--- config.mk ---
export PLATFORM = asap7
export DESIGN_NAME = mmc1_serial_loader
export DESIGN_NICKNAME = d
export VERILOG_FILES = /design/src/rtl/mmc1_serial_loader.sv
export SDC_FILE = /design/constraint.sdc
export NUM_CORES = 1
export LEC_CHECK = 0
export BUFFER_PORTS_ARGS = -buffer_cell BUFx4_ASAP7_75t_R
export CAP_MARGIN = 20
export CORE_MARGIN = 3
export CORE_UTILIZATION = 56
export CORNER = BC
export DETAILED_ROUTE_END_ITERATION = 16
export GPL_TIMING_DRIVEN = 0
export PLACE_DENSITY_LB_ADDON = 0.05
export SLEW_MARGIN = 20
export SYNTH_ARGS = -nofsm -noshare
export SYNTH_HDL_FRONTEND = slang
export SYNTH_SLANG_ARGS = --single-unit
--- constraint.sdc ---
# times in ps, capacitances in fF
create_clock -name CLK -period 150 [get_ports CLK]
set_input_delay 30 -clock CLK [delete_from_list [all_inputs] [get_ports CLK]]
set_output_delay 30 -clock CLK [all_outputs]
set_load 2 [all_outputs]
--- src/rtl/mmc1_serial_loader.sv ---
// mmc1_serial_loader: oversampled MMC1 serial write port.
// Synchronises the CPU bus and detects writes to $8000-$FFFF. Runs the
// 5-bit shift / bit-7 reset sequence and issues one-clock load strobes
// to the bank register file.
// Optional: define MMC1_CONSEC_WRITE_FILTER_EN to drop a write that
// lands in the M2 cycle right after a committed write (D7=1 still honoured).
//
// state   | meaning
// IDLE    | waiting for a synced M2-high ROM write
// CAPTURE | M2 high, re-latching A14/A13/D0/D7 every clock
// COMMIT  | one clock, applies the latched write
// HOLDOFF | bus settle, M2 ignored for HOLDOFF_CYCLES clocks
module mmc1_serial_loader #(
  parameter int SYNC_STAGES    = 2,
  parameter int HOLDOFF_CYCLES = 4
) (
  input  logic       CLK,
  input  logic       RST,
  input  logic       CPU_M2,
  input  logic       nCPU_ROMSEL,
  input  logic       nCPU_RW,
  input  logic       CPU_A13,
  input  logic       CPU_A14,
  input  logic       CPU_D0,
  input  logic       CPU_D7,
  output logic       REG_WE,
  output logic [1:0] REG_SEL,
  output logic [4:0] REG_DATA,
  output logic       CTRL_FORCE,
  output logic [2:0] SHIFT_CNT
);

  localparam int HOLD_W = (HOLDOFF_CYCLES > 1) ? $clog2(HOLDOFF_CYCLES) : 1;

  typedef enum logic [1:0] {IDLE, CAPTURE, COMMIT, HOLDOFF} state_t;

  state_t state, state_next;

  logic [SYNC_STAGES-1:0] m2_sync, romsel_sync, rw_sync;
  logic              m2_s, romsel_s, rw_s, qualify;
  logic              a13_l, a14_l, d0_l, d7_l;
  logic [4:0]        shift;
  logic [HOLD_W-1:0] hold_cnt;
  logic              drop;

  assign m2_s     = m2_sync[SYNC_STAGES-1];
  assign romsel_s = romsel_sync[SYNC_STAGES-1];
  assign rw_s     = rw_sync[SYNC_STAGES-1];
  assign qualify  = m2_s & ~romsel_s & ~rw_s;

  // Bring the asynchronous bus strobes into the CLK domain.
  always_ff @(posedge CLK or posedge RST) begin
    if (RST) begin
      m2_sync     <= '0;
      romsel_sync <= '0;
      rw_sync     <= '0;
    end else begin
      m2_sync     <= {m2_sync[SYNC_STAGES-2:0], CPU_M2};
      romsel_sync <= {romsel_sync[SYNC_STAGES-2:0], nCPU_ROMSEL};
      rw_sync     <= {rw_sync[SYNC_STAGES-2:0], nCPU_RW};
    end
  end

  // State register.
  always_ff @(posedge CLK or posedge RST) begin
    if (RST) state <= IDLE;
    else     state <= state_next;
  end

  // Next-state logic; the M2 fall takes priority over ROMSEL rising with it.
  always_comb begin
    state_next = state;
    case (state)
      IDLE:    if (qualify) state_next = CAPTURE;
      CAPTURE: begin
        if (!m2_s)                   state_next = COMMIT;
        else if (rw_s || romsel_s)   state_next = IDLE;
      end
      COMMIT:  state_next = HOLDOFF;
      HOLDOFF: if (hold_cnt == '0) state_next = IDLE;
      default: state_next = IDLE;
    endcase
  end

  // Raw address/data are sampled only while synced M2 is high; last sample wins.
  always_ff @(posedge CLK or posedge RST) begin
    if (RST) begin
      a13_l <= 1'b0;
      a14_l <= 1'b0;
      d0_l  <= 1'b0;
      d7_l  <= 1'b0;
    end else if ((state == IDLE && qualify) || (state == CAPTURE && m2_s)) begin
      a13_l <= CPU_A13;
      a14_l <= CPU_A14;
      d0_l  <= CPU_D0;
      d7_l  <= CPU_D7;
    end
  end

`ifdef MMC1_CONSEC_WRITE_FILTER_EN
  logic last_commit, discard;

  // Any M2-high phase seen without a write clears the back-to-back flag.
  always_ff @(posedge CLK or posedge RST) begin
    if (RST) begin
      last_commit <= 1'b0;
      discard     <= 1'b0;
    end else begin
      case (state)
        IDLE: begin
          if (qualify)   discard     <= last_commit;
          else if (m2_s) last_commit <= 1'b0;
        end
        CAPTURE: if (m2_s && (rw_s || romsel_s)) last_commit <= 1'b0;
        COMMIT:  last_commit <= 1'b1;
        default: ;
      endcase
    end
  end

  assign drop = discard & ~d7_l;
`else
  assign drop = 1'b0;
`endif

  // Commit actions, strobes and holdoff down-counter.
  always_ff @(posedge CLK or posedge RST) begin
    if (RST) begin
      shift      <= 5'b10000;
      SHIFT_CNT  <= 3'd0;
      REG_WE     <= 1'b0;
      REG_SEL    <= 2'd0;
      REG_DATA   <= 5'd0;
      CTRL_FORCE <= 1'b0;
      hold_cnt   <= '0;
    end else begin
      REG_WE     <= 1'b0;
      CTRL_FORCE <= 1'b0;
      if (state == COMMIT) begin
        hold_cnt <= HOLD_W'(HOLDOFF_CYCLES - 1);
        if (!drop) begin
          if (d7_l) begin
            shift      <= 5'b10000;
            SHIFT_CNT  <= 3'd0;
            CTRL_FORCE <= 1'b1;
          end else if (!shift[0]) begin
            shift     <= {d0_l, shift[4:1]};
            SHIFT_CNT <= SHIFT_CNT + 3'd1;
          end else begin
            REG_DATA  <= {d0_l, shift[4:1]};
            REG_SEL   <= {a14_l, a13_l};
            REG_WE    <= 1'b1;
            shift     <= 5'b10000;
            SHIFT_CNT <= 3'd0;
          end
        end
      end else if (state == HOLDOFF && hold_cnt != '0) begin
        hold_cnt <= hold_cnt - 1'b1;
      end
    end
  end

endmodule

Word level (Yosys, flattened, before mapping)
Index checks and enable logic that the tools add are counted.
{"block": "classes", "add_sub_neg": 2, "eq_ne": 6, "n_mux": 16, "n_bitwise": 5, "reduce_logical": 11}
{"operator": "$mux W2", "n": 6}
{"operator": "$mux W5", "n": 2}
{"operator": "$pmux W2 S4", "n": 1}
{"operator": "$mux W3", "n": 2}
{"operator": "$reduce_and A3 Y1", "n": 2}
{"operator": "$mux W1", "n": 5}
{"operator": "$eq A2 B2 Y1 const B", "n": 2}
{"operator": "$logic_not A2 Y1", "n": 2}
{"operator": "$ne A2 B2 Y1 const B", "n": 2}
{"operator": "$reduce_bool A2 Y1", "n": 2}
{"operator": "$add A3 B1 Y3 const B", "n": 1}
{"operator": "$logic_and A1 B1 Y1", "n": 3}
{"operator": "$ne A3 B3 Y1 const B", "n": 1}
{"operator": "$not A1 Y1", "n": 3}
{"operator": "$and A1 B1 Y1", "n": 2}
{"operator": "$eq A2 B1 Y1 const B", "n": 1}
{"operator": "$logic_or A1 B1 Y1", "n": 2}
{"operator": "$sub A2 B1 Y2 const B", "n": 1}
{"block": "totals", "register_bits": 31, "in_bits": 9, "out_inout_bits": 12, "word_cells": 55}

Depth between registers and ports, before layout
Gate-level depths: netlist (run 1).
{"block": "depth", "ltp_word": 5, "ltp_mapped": 5, "mapped_depth_nobuf": 4}

Worst setup path after synthesis (run 1)
OpenSTA, ideal clock, no wires.
{"block": "synth_path", "kind": "register -> register", "from": "register state[0]", "to": "register REG_DATA[0]", "setup_ps": 15.1, "arrival_ps": 129.1, "required_time_ps": 134.9, "path_slack_ps": 5.8, "path_stages_with_launch": 6, "path_buffers": 1, "period_less_slack_ps": 144.2, "cell_sequence": "DFFASRHQNx1 > BUFx6f > INVx2 > OR4x2 > AND2x2 > AOI21x1"}
{"block": "synth_via", "elab_chain_len": 2}
{"item": "start, declared", "line": "37", "rtl": "state_t state, state_next;"}
{"item": "start signal, assigned", "line": "67", "rtl": "else state <= state_next;"}
{"item": "$eq A2 B2 Y1", "line": "139", "rtl": "if (state == COMMIT) begin"}
{"item": "$reduce_and A3 Y1 (no line)"}
{"item": "end signal, assigned", "line": "150", "rtl": "REG_DATA <= {d0_l, shift[4:1]};"}
{"item": "end, declared", "line": "28", "rtl": "output logic [4:0] REG_DATA,"}
Every way passes these cells.
A chain may end at the register's enable or synchronous reset.

Worst setup path after layout (run 1)
{"block": "layout_path", "from": "register state[1]", "to": "register REG_DATA[3]"}
The elaborated chain is that of the path after synthesis.

==> qor.log, run 1 <==
qor: run_status.outcome completed
qor: run.maxCapViolCount 0
qor: timing.clock_skew 2.58 ps
qor: detailed_routing.routed-via-count 1203
qor: timing.period_utilization_post_route 99.1%
qor: detailed_routing.post_drt_via_cell_ratio 5.54
qor: finish.ratio_of_cells_with_drive_above_1_in_the_final_layout 35.6%
qor: finish.synthToLayoutAreaGrowth 33.0%
qor: floorplanning.std_cell_rows 20
qor: logic_synthesis.yosys_warnings 1
qor: placed_design.post_dp_hpwl 246 µm
qor: detailed_routing.post-route-drc-count 0
qor: timing.max-slew-margin-rel 41.6%
qor: logic_synthesis.yosysMostFrequentCell DFFASRHQNx1_ASAP7_75t_R
qor: global_route.overflow 0
qor: global_route.track_usage 3.01%
qor: clock_tree.cts_buffers 5
qor: timing.report.final.setup_viol 0
qor: clock_tree.clkLatencyLatePin 36 ps
qor: clock_tree.clock_tree.buffer_depth 2
qor: finish.antenna_cells 0
qor: floorplanning.design.portCount 21
qor: logic_synthesis.synth-async-reset-ratio 100%
qor: clock_tree.cts_max_level 2
qor: finish.num-fill-cells 141
qor: finish.layout.cell_area.non_filler 24.9 µm²
qor: floorplanning.chipWidth 11.8 µm
qor: power_and_ir_drop.worst_ir_drop_vdd 23300 µV
qor: global_route.use_m2 5.59%
qor: detailed_routing.wl 331 µm
qor: detailed_routing.postRouteAntennaNets 0
qor: logic_synthesis.post_synth_most_frequent_cells DFFASRHQNx1_ASAP7_75t_R, INVx1_ASAP7_75t_R, AND2x2_ASAP7_75t_R
qor: global_route.grt_start_max_net_pins 32
qor: logic_synthesis.netlist_area 18.8 µm²
qor: finish.final_cells 217
qor: logic_synthesis.synth_comb_area_leader compound AO/OA/AOI/OAI gates
qor: setup_path.critPathRequiredTime 173 ps
qor: global_route.gr-usage-m4 2.94%
qor: timing.setup-tns-final 0 ps
qor: logic_synthesis.xor_xnor_fraction_of_synth_area 0%
qor: logic_synthesis.yosys.area_share.simple 12.7%
qor: floorplanning.initial_core_util 60.7%
qor: placed_design.preCtsSetupSlack -1.27 ps
qor: timing.worst_pin_slew 187 ps
qor: logic_synthesis.post_synth_fa_ha_maj_area_fraction 0%
qor: setup_path.timing.critical_path.to_type flop
qor: clock_tree.cts_root_buf BUFx2_ASAP7_75t_R
qor: timing.final-max-slew-violation-count 0
qor: power_and_ir_drop.leakagePower 11.3 nW
qor: setup_path.worst_ep_arrival_time 171 ps
qor: floorplanning.fp.dieH 11.8 µm
qor: logic_synthesis.synthTopCellsByArea DFFASRHQNx1_ASAP7_75t_R, AOI21x1_ASAP7_75t_R, INVx1_ASAP7_75t_R, AND2x2_ASAP7_75t_R, NAND2x1_ASAP7_75t_R
qor: placed_design.io_buffers 20
qor: timing.clock.fmax 6.73 GHz
qor: detailed_routing.drtPass1Iterations 2
qor: floorplanning.core_region_area 30.9 µm²
qor: global_route.global_route.peak_usage_layer M2
qor: global_route.grt_pass1_vias 1107
qor: clock_tree.cts_sinks 31
qor: timing.final_period_minus_worst_setup_slack 149 ps
qor: setup_path.crit_fanout 8
qor: placed_design.placed_cells 200
qor: timing.finalHoldViolations 0
qor: floorplanning.die-area 139 µm²
qor: global_route.global_route_wire_length_before_repair 526 µm
qor: clock_tree.clkSlewWorstSetupHoldPaths 20 ps
qor: finish.design.final.nets 185
qor: clock_tree.tritoncts built
qor: power_and_ir_drop.power_per_cell_area 44000 nW/µm²
qor: setup_path.start_kind flop
qor: placed_design.placed_area 23.3 µm²
qor: detailed_routing.post_drt_wl_per_cell 1.53 µm
qor: global_route.grt_util_m3 5.52%
qor: logic_synthesis.synth_cells 110
qor: logic_synthesis.postSynthRegisterBits 31
qor: logic_synthesis.synth_largest_area_cell DFFASRHQNx1_ASAP7_75t_R
qor: logic_synthesis.yosysUniqueCellTypes 23
qor: logic_synthesis.portion_of_synthesized_cell_area_occupied_by_the_leading_cell_type 62.7%
qor: detailed_routing.detail_route.iter0.violations 21
qor: logic_synthesis.synth_compound_gate_area_share 17.7%
qor: timing.grt_setup_unrepaired yes
qor: min_path.timing.hold.worst.class input port to flop
qor: logic_synthesis.synthesis.area_per_instance 0.170 µm²
qor: timing.fin_ws 1.31 ps
qor: setup_path.setup_cp_type flop to flop
qor: logic_synthesis.part_of_the_yosys_area_used_for_sequential_elements 62.7%
qor: logic_synthesis.ys.flop_type DFFASRHQNx1_ASAP7_75t_R
qor: placed_design.routabilityCongestion 0.482
## area by class of cell
type | instances | area, µm² | share of cell area [%]
tie | 31 | 1.36 | 5.44
tap | 40 | 1.17 | 4.68
timing repair buffer | 30 | 2.95 | 11.8
inverter | 22 | 1.06 | 4.27
sequential | 31 | 11.8 | 47.1
multi-input combinational | 54 | 5.82 | 23.3
clock buffer | 8 | 0.744 | 2.98
buffer | 1 | 0.0875 | 0.351
## routing by layer
metal	part of all wire, %	routed length [µm]
M2	32	106
M3	48	159
M4	17	56
M5	2.4	8
M6	0	0
M7	0	0
## sequential cells by signal (all words and copies together), names as in the netlist
name	flops
REG_SEL	2
state	2
romsel_sync	2
REG_DATA	5
shift	5
CTRL_FORCE	1
rw_sync	2
a14_l	1
m2_sync	2
d7_l	1
a13_l	1
hold_cnt	2
REG_WE	1
d0_l	1
SHIFT_CNT	3
## worst paths after layout
| kind | from | end | slack, ps | depth (start not counted) |
|---|---|---|---|---|
| min in group asynchronous | RST | d0_l | 44 | 2 |
| max reg2reg | state[1] | REG_DATA[3] | 1 | 4 |
| min | CPU_M2 | m2_sync[0] | 7 | 2 |
| max in group asynchronous | RST | shift[4] | 41 | 2 |
| max | state[1] | REG_DATA[3] | 1 | 4 |
| min reg2reg | m2_sync[0] | m2_sync[1] | 31 | 1 |
## metrics by stage
stage          power [mW]  hold WS (ps)  utilization (%)
3_3_place_gp        0.836          30.9             75.3
5_1_grt              1.13          4.20             80.7
4_1_cts              1.08          6.18             79.9
3_5_place_dp        0.845          31.5             75.3
6_report             1.10          7.41             80.7
2_1_floorplan       0.767          20.0                -
## timing repair
| action | 4_1_cts | 5_1_grt |
|---|---|---|
| gates resized for setup | 1 | 5 |
| setup buffers | 4 | 3 |
| hold buffers | 3 | 0 |
| pin swaps | 2 | 1 |
| endpoints found under the setup margin | 9 | 14 |
| hold endpoints to repair | 3 | 0 |
## worst max-delay path, stage by stage, from the launching register on
cell and delay (ps):
DFFASRHQNx1_ASAP7_75t_R 41, BUFx3_ASAP7_75t_R 19, OR4x2_ASAP7_75t_R 43, AND2x2_ASAP7_75t_R 21
AOI21x1_ASAP7_75t_R 8
## power breakdown
part	internal, mW	switching (mW)	leakage [nW]	total [mW]
clock	0.106	0.0999	0.533	0.206
sequential	0.371	0.0763	3.47	0.448
combinational	0.228	0.215	7.33	0.443
total	0.705	0.392	11.3	1.10
## placed cells by master, fill, tap and decap left out, drive strengths merged
cell / Yosys / routed
AOI21: 8 / 8
OA211: 1 / 1
OR4: 1 / 1
AO32: 1 / 1
OA21: 6 / 6
DFFASRHQN: 31 / 31
OR3: 2 / 2
BUF: 2 / 39
OAI21: 2 / 2
AND4: 1 / 1
AO211: 1 / 1
INV: 22 / 22
TIEHI: 1 / 31
AND2: 10 / 10
NAND2: 8 / 8
OAI22: 4 / 4
AO21: 4 / 4
AND3: 4 / 4
AOI22: 1 / 1
## cells by family (layout without fill, tap and decap cells)
| family | after synthesis | after routing |
|---|---|---|
| DFF | 31 | 31 |
| AOI/OAI and AO/OA | 28 | 28 |
| and+or+nand+nor | 26 | 26 |
| buffers and inverters | 24 | 61 |
| other | 1 | 31 |
Power figures use the tool's default switching activity.
==> inputs of run 2 (changes only) <==
--- a/config.mk
+++ b/config.mk
@@ -8,12 +8,11 @@
 export BUFFER_PORTS_ARGS = -buffer_cell BUFx4_ASAP7_75t_R
 export CAP_MARGIN = 20
 export CORE_MARGIN = 3
-export CORE_UTILIZATION = 56
+export CORE_UTILIZATION = 60
 export CORNER = BC
 export DETAILED_ROUTE_END_ITERATION = 16
 export GPL_TIMING_DRIVEN = 0
 export PLACE_DENSITY_LB_ADDON = 0.05
-export SLEW_MARGIN = 20
 export SYNTH_ARGS = -nofsm -noshare
 export SYNTH_HDL_FRONTEND = slang
 export SYNTH_SLANG_ARGS = --single-unit
==> constraint.sdc (replaced) <==
# times in ps, capacitances in fF
create_clock -name CLK -period 175 [get_ports CLK]
set_input_delay 35 -clock CLK [delete_from_list [all_inputs] [get_ports CLK]]
set_output_delay 35 -clock CLK [all_outputs]
set_load 2 [all_outputs]
==> qor.log, run 2 (synthesized netlist as in run 1, its figures left out) <==
qor: setup_path.worst_r2r_path_depth 5
qor: setup_path.delay_of_the_slowest_cell_on_the_worst_path 51 ps
qor: finish.design.final.nets 179
qor: clock_tree.clkLatencyLatePin 37 ps
qor: detailed_routing.post_drt_wl_per_cell 1.57 µm
qor: placed_design.routabilityCongestion 0.491
qor: global_route.overflow 0
qor: setup_path.timing.critical_path.to_type primary output
qor: setup_path.critical_path.reg2reg.startpoint state[0]
qor: timing.period_utilization_post_route 93.2%
qor: finish.antenna_cells 0
qor: setup_path.setup_cp_type flop to primary output
qor: placed_design.preCtsSetupSlack 21.5 ps
qor: floorplanning.chipWidth 11.6 µm
qor: placed_design.io_buffers 20
qor: clock_tree.cts_sinks 31
qor: timing.worst_pin_slew 193 ps
qor: floorplanning.fp.dieH 11.6 µm
qor: global_route.grt_start_max_net_pins 32
qor: detailed_routing.routed-via-count 1165
qor: setup_path.r2r_slack 16 ps
qor: placed_design.placed_area 23.2 µm²
qor: finish.final_cells 209
qor: run_status.outcome completed
qor: timing.final_period_minus_worst_setup_slack 163 ps
qor: detailed_routing.post_drt_via_cell_ratio 5.57
qor: detailed_routing.drtPass1Iterations 2
qor: detailed_routing.postRouteAntennaNets 0
qor: clock_tree.cts_hold_repair.buffers 3
qor: finish.ratio_of_cells_with_drive_above_1_in_the_final_layout 32.2%
qor: finish.layout.cell_area.non_filler 24.2 µm²
qor: min_path.hold-path-endpoint rw_sync[0]
qor: floorplanning.design.portCount 21
qor: finish.synthToLayoutAreaGrowth 28.9%
qor: global_route.global_route_wire_length_before_repair 547 µm
qor: setup_path.critPathRequiredTime 140 ps
qor: floorplanning.core_region_area 28.5 µm²
qor: clock_tree.ctsResizeCount 0
qor: clock_tree.clock_tree.buffer_depth 2
qor: floorplanning.initial_core_util 65.7%
qor: timing.report.final.setup_viol 0
qor: detailed_routing.post-route-drc-count 0
qor: clock_tree.cts_max_level 2
qor: detailed_routing.wl 328 µm
qor: setup_path.critical_path.reg2reg.endpoint REG_DATA[4]
qor: clock_tree.clkSlewWorstSetupHoldPaths 20 ps
qor: timing.clock.fmax 6.13 GHz
qor: timing.final-max-slew-violation-count 0
qor: min_path.hold_path_depth 2
qor: finish.num-fill-cells 123
qor: timing.setup-tns-final 0 ps
qor: setup_path.crit_fanout 4
qor: timing.max-slew-margin-rel 39.8%
qor: power_and_ir_drop.worst_ir_drop_vdd 19500 µV
qor: run.maxCapViolCount 0
qor: timing.grt_setup_unrepaired no
qor: placed_design.post_dp_hpwl 253 µm
qor: global_route.grt_pass1_vias 1142
qor: detailed_routing.detail_route.iter0.violations 39
qor: finish.top_library_cells_by_usage_in_the_layout_fill_and_taps_aside DFFASRHQNx1_ASAP7_75t_R, TIEHIx1_ASAP7_75t_R, BUFx4_ASAP7_75t_R, INVx1_ASAP7_75t_R, BUFx2_ASAP7_75t_R
qor: power_and_ir_drop.leakagePower 10.6 nW
qor: finish.reg.largest.list REG_DATA (5), shift (5), SHIFT_CNT (3)
qor: placed_design.placed_cells 198
qor: timing.finalHoldViolations 0
qor: setup_path.crit_path_cell_trace INVx1 -> BUFx4
qor: clock_tree.cts_root_buf BUFx2_ASAP7_75t_R
qor: global_route.track_usage 3.14%
qor: clock_tree.post-cts-setup-buffers 0
qor: min_path.timing.hold.worst.class input port to flop
qor: clock_tree.tritoncts built
qor: power_and_ir_drop.power_per_cell_area 37100 nW/µm²
qor: setup_path.worst_ep_arrival_time 128 ps
qor: floorplanning.std_cell_rows 19
qor: timing.clock_skew 2.83 ps
qor: floorplanning.die-area 134 µm²
qor: min_path.hold_path.startpoint nCPU_RW
qor: clock_tree.cts_buffers 5
qor: timing.fin_ws 11.9 ps
qor: setup_path.critical-path-slowest-cell DFFASRHQNx1_ASAP7_75t_R
qor: setup_path.start_kind flop
run 2: metrics by stage:
step | hold WS (ps) | utilization [%] | power, mW
after floorplan | 25.0 | - | 0.657
after global placement | 30.9 | 81.3 | 0.717
after detailed placement | 31.1 | 81.3 | 0.725
after CTS | 11.1 | 84.7 | 0.900
after global routing | 9.58 | 84.7 | 0.928
final | 11.8 | 84.7 | 0.898
run 2: worst max-delay path: cells and delay by family (launching register included):
kind     cells  cell delay [ps]
buf+inv      2               40
flops        1               51
run 2: power by group:
part           internal, mW  switching [mW]  total (mW)  leakage, nW
clock network        0.0911          0.0864       0.178        0.533
registers             0.318          0.0662       0.384         3.47
logic                 0.164           0.171       0.336         6.58
run 2: how the worst max path moves through the flow:
| stage | from | end |
|---|---|---|
| 2_1_floorplan | state[0] | REG_DATA[0] |
| 3_3_place_gp | RST | shift[4] |
| 4_1_cts | SHIFT_CNT[0] | SHIFT_CNT[0] |
| 5_1_grt | SHIFT_CNT[0] | SHIFT_CNT[0] |
| 6_report | SHIFT_CNT[0] | SHIFT_CNT[0] |
| 3_5_place_dp | RST | shift[4] |
run 2: layout make-up:
cell class	count	area [µm²]	area share [%]
tap	38	1.11	4.58
sequential	31	11.8	48.6
clock buffer	8	0.744	3.08
buffer	2	0.233	0.965
tie	31	1.36	5.61
multi-input combinational	54	5.70	23.6
timing repair buffer	23	2.26	9.35
inverter	22	1.02	4.22
run 2: routing by layer:
layer	share of wire, %	wire length (µm)	vias to the layer above	GRT usage [%]
M7	0	0	-	0
M6	0	0	0	0
M5	2.1	7	0	1.07
M4	17	55	10	2.62
M3	48	157	84	5.86
M2	33	107	631	5.95
M1	-	-	440	-
==> inputs of run 3 (changes only) <==
--- a/config.mk
+++ b/config.mk
@@ -7,8 +7,9 @@
 export LEC_CHECK = 0
 export BUFFER_PORTS_ARGS = -buffer_cell BUFx4_ASAP7_75t_R
 export CAP_MARGIN = 20
+export CORE_ASPECT_RATIO = 2
 export CORE_MARGIN = 3
-export CORE_UTILIZATION = 60
+export CORE_UTILIZATION = 56
 export CORNER = BC
 export DETAILED_ROUTE_END_ITERATION = 16
 export GPL_TIMING_DRIVEN = 0
==> constraint.sdc (replaced) <==
# times in ps, capacitances in fF
create_clock -name CLK -period 170 [get_ports CLK]
set_input_delay 34 -clock CLK [delete_from_list [all_inputs] [get_ports CLK]]
set_output_delay 34 -clock CLK [all_outputs]
set_load 2 [all_outputs]
==> qor.log, run 3 (synthesized netlist as in run 1, its figures left out) <==
qor: timing.finalHoldViolations 0
qor: detailed_routing.postRouteAntennaNets 0
qor: timing.report.final.setup_viol 0
qor: timing.grt_setup_unrepaired no
qor: timing.hold-worst-slack 12.5 ps
qor: global_route.global_route_wire_length_before_repair 555 µm
qor: power_and_ir_drop.cell_internal_pwr 596 µW
qor: detailed_routing.post_drt_via_cell_ratio 4.98
qor: finish.reg.largest.list REG_DATA (5), shift (5), SHIFT_CNT (3)
qor: clock_tree.clkLatencyLatePin 36 ps
qor: placed_design.post_dp_hpwl 262 µm
qor: setup_path.worst_ep_arrival_time 128 ps
qor: run.maxCapViolCount 0
qor: power_and_ir_drop.clock_power_share 20.1%
qor: clock_tree.post-cts-setup-buffers 0
qor: setup_path.r2r_slack 13 ps
qor: detailed_routing.post-route-drc-count 0
qor: finish.design.final.nets 179
qor: detailed_routing.routed-via-count 1141
qor: setup_path.start_kind flop
qor: setup_path.timing.critical_path.to_type primary output
qor: run_status.outcome completed
qor: finish.synthToLayoutAreaGrowth 32.3%
qor: clock_tree.clkSlewWorstSetupHoldPaths 20 ps
qor: power_and_ir_drop.p_sw_share 35.9%
qor: detailed_routing.drtPass1Iterations 3
qor: timing.worst_pin_slew 190 ps
qor: global_route.grt_pass1_vias 1185
qor: global_route.grt_start_max_net_pins 32
qor: floorplanning.chipWidth 10.1 µm
qor: power_and_ir_drop.power_frac_seq 42.7%
qor: min_path.timing.hold.worst.class input port to flop
qor: setup_path.critPathRequiredTime 136 ps
qor: finish.ratio_of_cells_with_drive_above_1_in_the_final_layout 32.2%
qor: power_and_ir_drop.worst_ir_drop_vdd 11400 µV
qor: floorplanning.design.portCount 21
qor: timing.final_period_minus_worst_setup_slack 162 ps
qor: floorplanning.std_cell_rows 29
qor: finish.top_library_cells_by_usage_in_the_layout_fill_and_taps_aside DFFASRHQNx1_ASAP7_75t_R, TIEHIx1_ASAP7_75t_R, BUFx4_ASAP7_75t_R, INVx1_ASAP7_75t_R
qor: clock_tree.cts_max_level 2
qor: global_route.overflow 0
qor: clock_tree.cts_root_buf BUFx2_ASAP7_75t_R
qor: clock_tree.cts_hold_repair.buffers 3
qor: timing.clock.fmax 6.16 GHz
qor: power_and_ir_drop.leakagePower 10.6 nW
qor: clock_tree.cts_sinks 31
qor: floorplanning.core_region_area 31.7 µm²
qor: global_route.use_m2 5.25%
qor: global_route.grt_util_m3 6.08%
qor: detailed_routing.wl 336 µm
qor: placed_design.routabilityCongestion 0.522
qor: detailed_routing.detail_route.iter0.violations 10
qor: finish.antenna_cells 0
qor: floorplanning.fp.dieH 14.2 µm
qor: global_route.track_usage 3.07%
qor: power_and_ir_drop.power_per_cell_area 37500 nW/µm²
qor: clock_tree.tritoncts built
qor: setup_path.setup_cp_type flop to primary output
qor: setup_path.crit_fanout 4
qor: power_and_ir_drop.power_total 930 µW
qor: timing.clock_skew 2.50 ps
qor: timing.final-max-slew-violation-count 0
qor: global_route.global_route.peak_usage_layer M3
qor: finish.utilization 78.2%
qor: placed_design.io_buffers 20
qor: clock_tree.ctsResizeCount 0
qor: floorplanning.initial_core_util 59.1%
qor: power_and_ir_drop.switchingPower 334 µW
qor: power_and_ir_drop.comb_power_share 37.2%
qor: timing.setup-tns-final 0 ps
qor: clock_tree.clock_tree.buffer_depth 2
qor: timing.period_utilization_post_route 95.4%
qor: clock_tree.cts_buffers 5
qor: timing.max-slew-margin-rel 40.6%
qor: detailed_routing.post_drt_wl_per_cell 1.47 µm
qor: global_route.gr-usage-m4 2.06%
qor: floorplanning.die-area 143 µm²
## run 3: changes by cell type in the layout (fill, tap and decap cells not counted)
cell | previous run | this run
BUFx2_ASAP7_75t_R | 10 | 9
BUFx8_ASAP7_75t_R | 0 | 2
BUFx12_ASAP7_75t_R | 1 | 0
## run 3: critical path, stage by stage, from the launching register on
cell and delay, ps:
DFFASRHQNx1_ASAP7_75t_R 52, INVx1_ASAP7_75t_R 18, BUFx4_ASAP7_75t_R 23
## run 3: worst paths after layout
check | end | start | cells after the start
max reg2reg | REG_SEL[0] | state[0] | 5
max in group asynchronous | shift[4] | RST | 2
min in group asynchronous | m2_sync[1] | RST | 2
min | romsel_sync[0] | nCPU_ROMSEL | 2
max | SHIFT_CNT[0] | SHIFT_CNT[0] | 2
min reg2reg | m2_sync[1] | m2_sync[0] | 1
## run 3: power by group through the flow
stage | clock network (mW) | registers, mW | logic (mW)
floorplan | 0 | 0.395 | 0.282
global placement | 0 | 0.403 | 0.338
detailed placement | 0 | 0.404 | 0.343
CTS | 0.190 | 0.397 | 0.346
global route | 0.198 | 0.403 | 0.362
finish | 0.187 | 0.397 | 0.346
## run 3: area by class of cell
cell class	count	area [µm²]
plain buffers	2	0.233
clock buffers	8	0.787
fillers	159	6.91
inverters	22	1.02
multi-input cells	54	5.70
flip-flops and latches	31	11.8
well taps	58	1.69
tie cells	31	1.36
repair buffers	23	2.26
## run 3: per-stage QoR
stage | instance area (µm²) | cells | setup slack (ps)
CTS | 24.8 | 229 | 6.79
floorplan | 20.1 | 140 | 25.8
detailed placement | 23.8 | 218 | 17.6
global placement | 23.8 | 218 | 19.0
finish | 24.8 | 229 | 7.79
global route | 24.8 | 229 | 1.86
## run 3: metal layers
| layer | share of wire [%] | vias up | wire length [µm] |
|---|---|---|---|
| M7 | 0 | - | 0 |
| M4 | 11 | 16 | 38 |
| M5 | 6.8 | 0 | 23 |
| M2 | 30 | 639 | 100 |
| M6 | 0 | 0 | 0 |
| M1 | - | 440 | - |
| M3 | 51 | 46 | 173 |
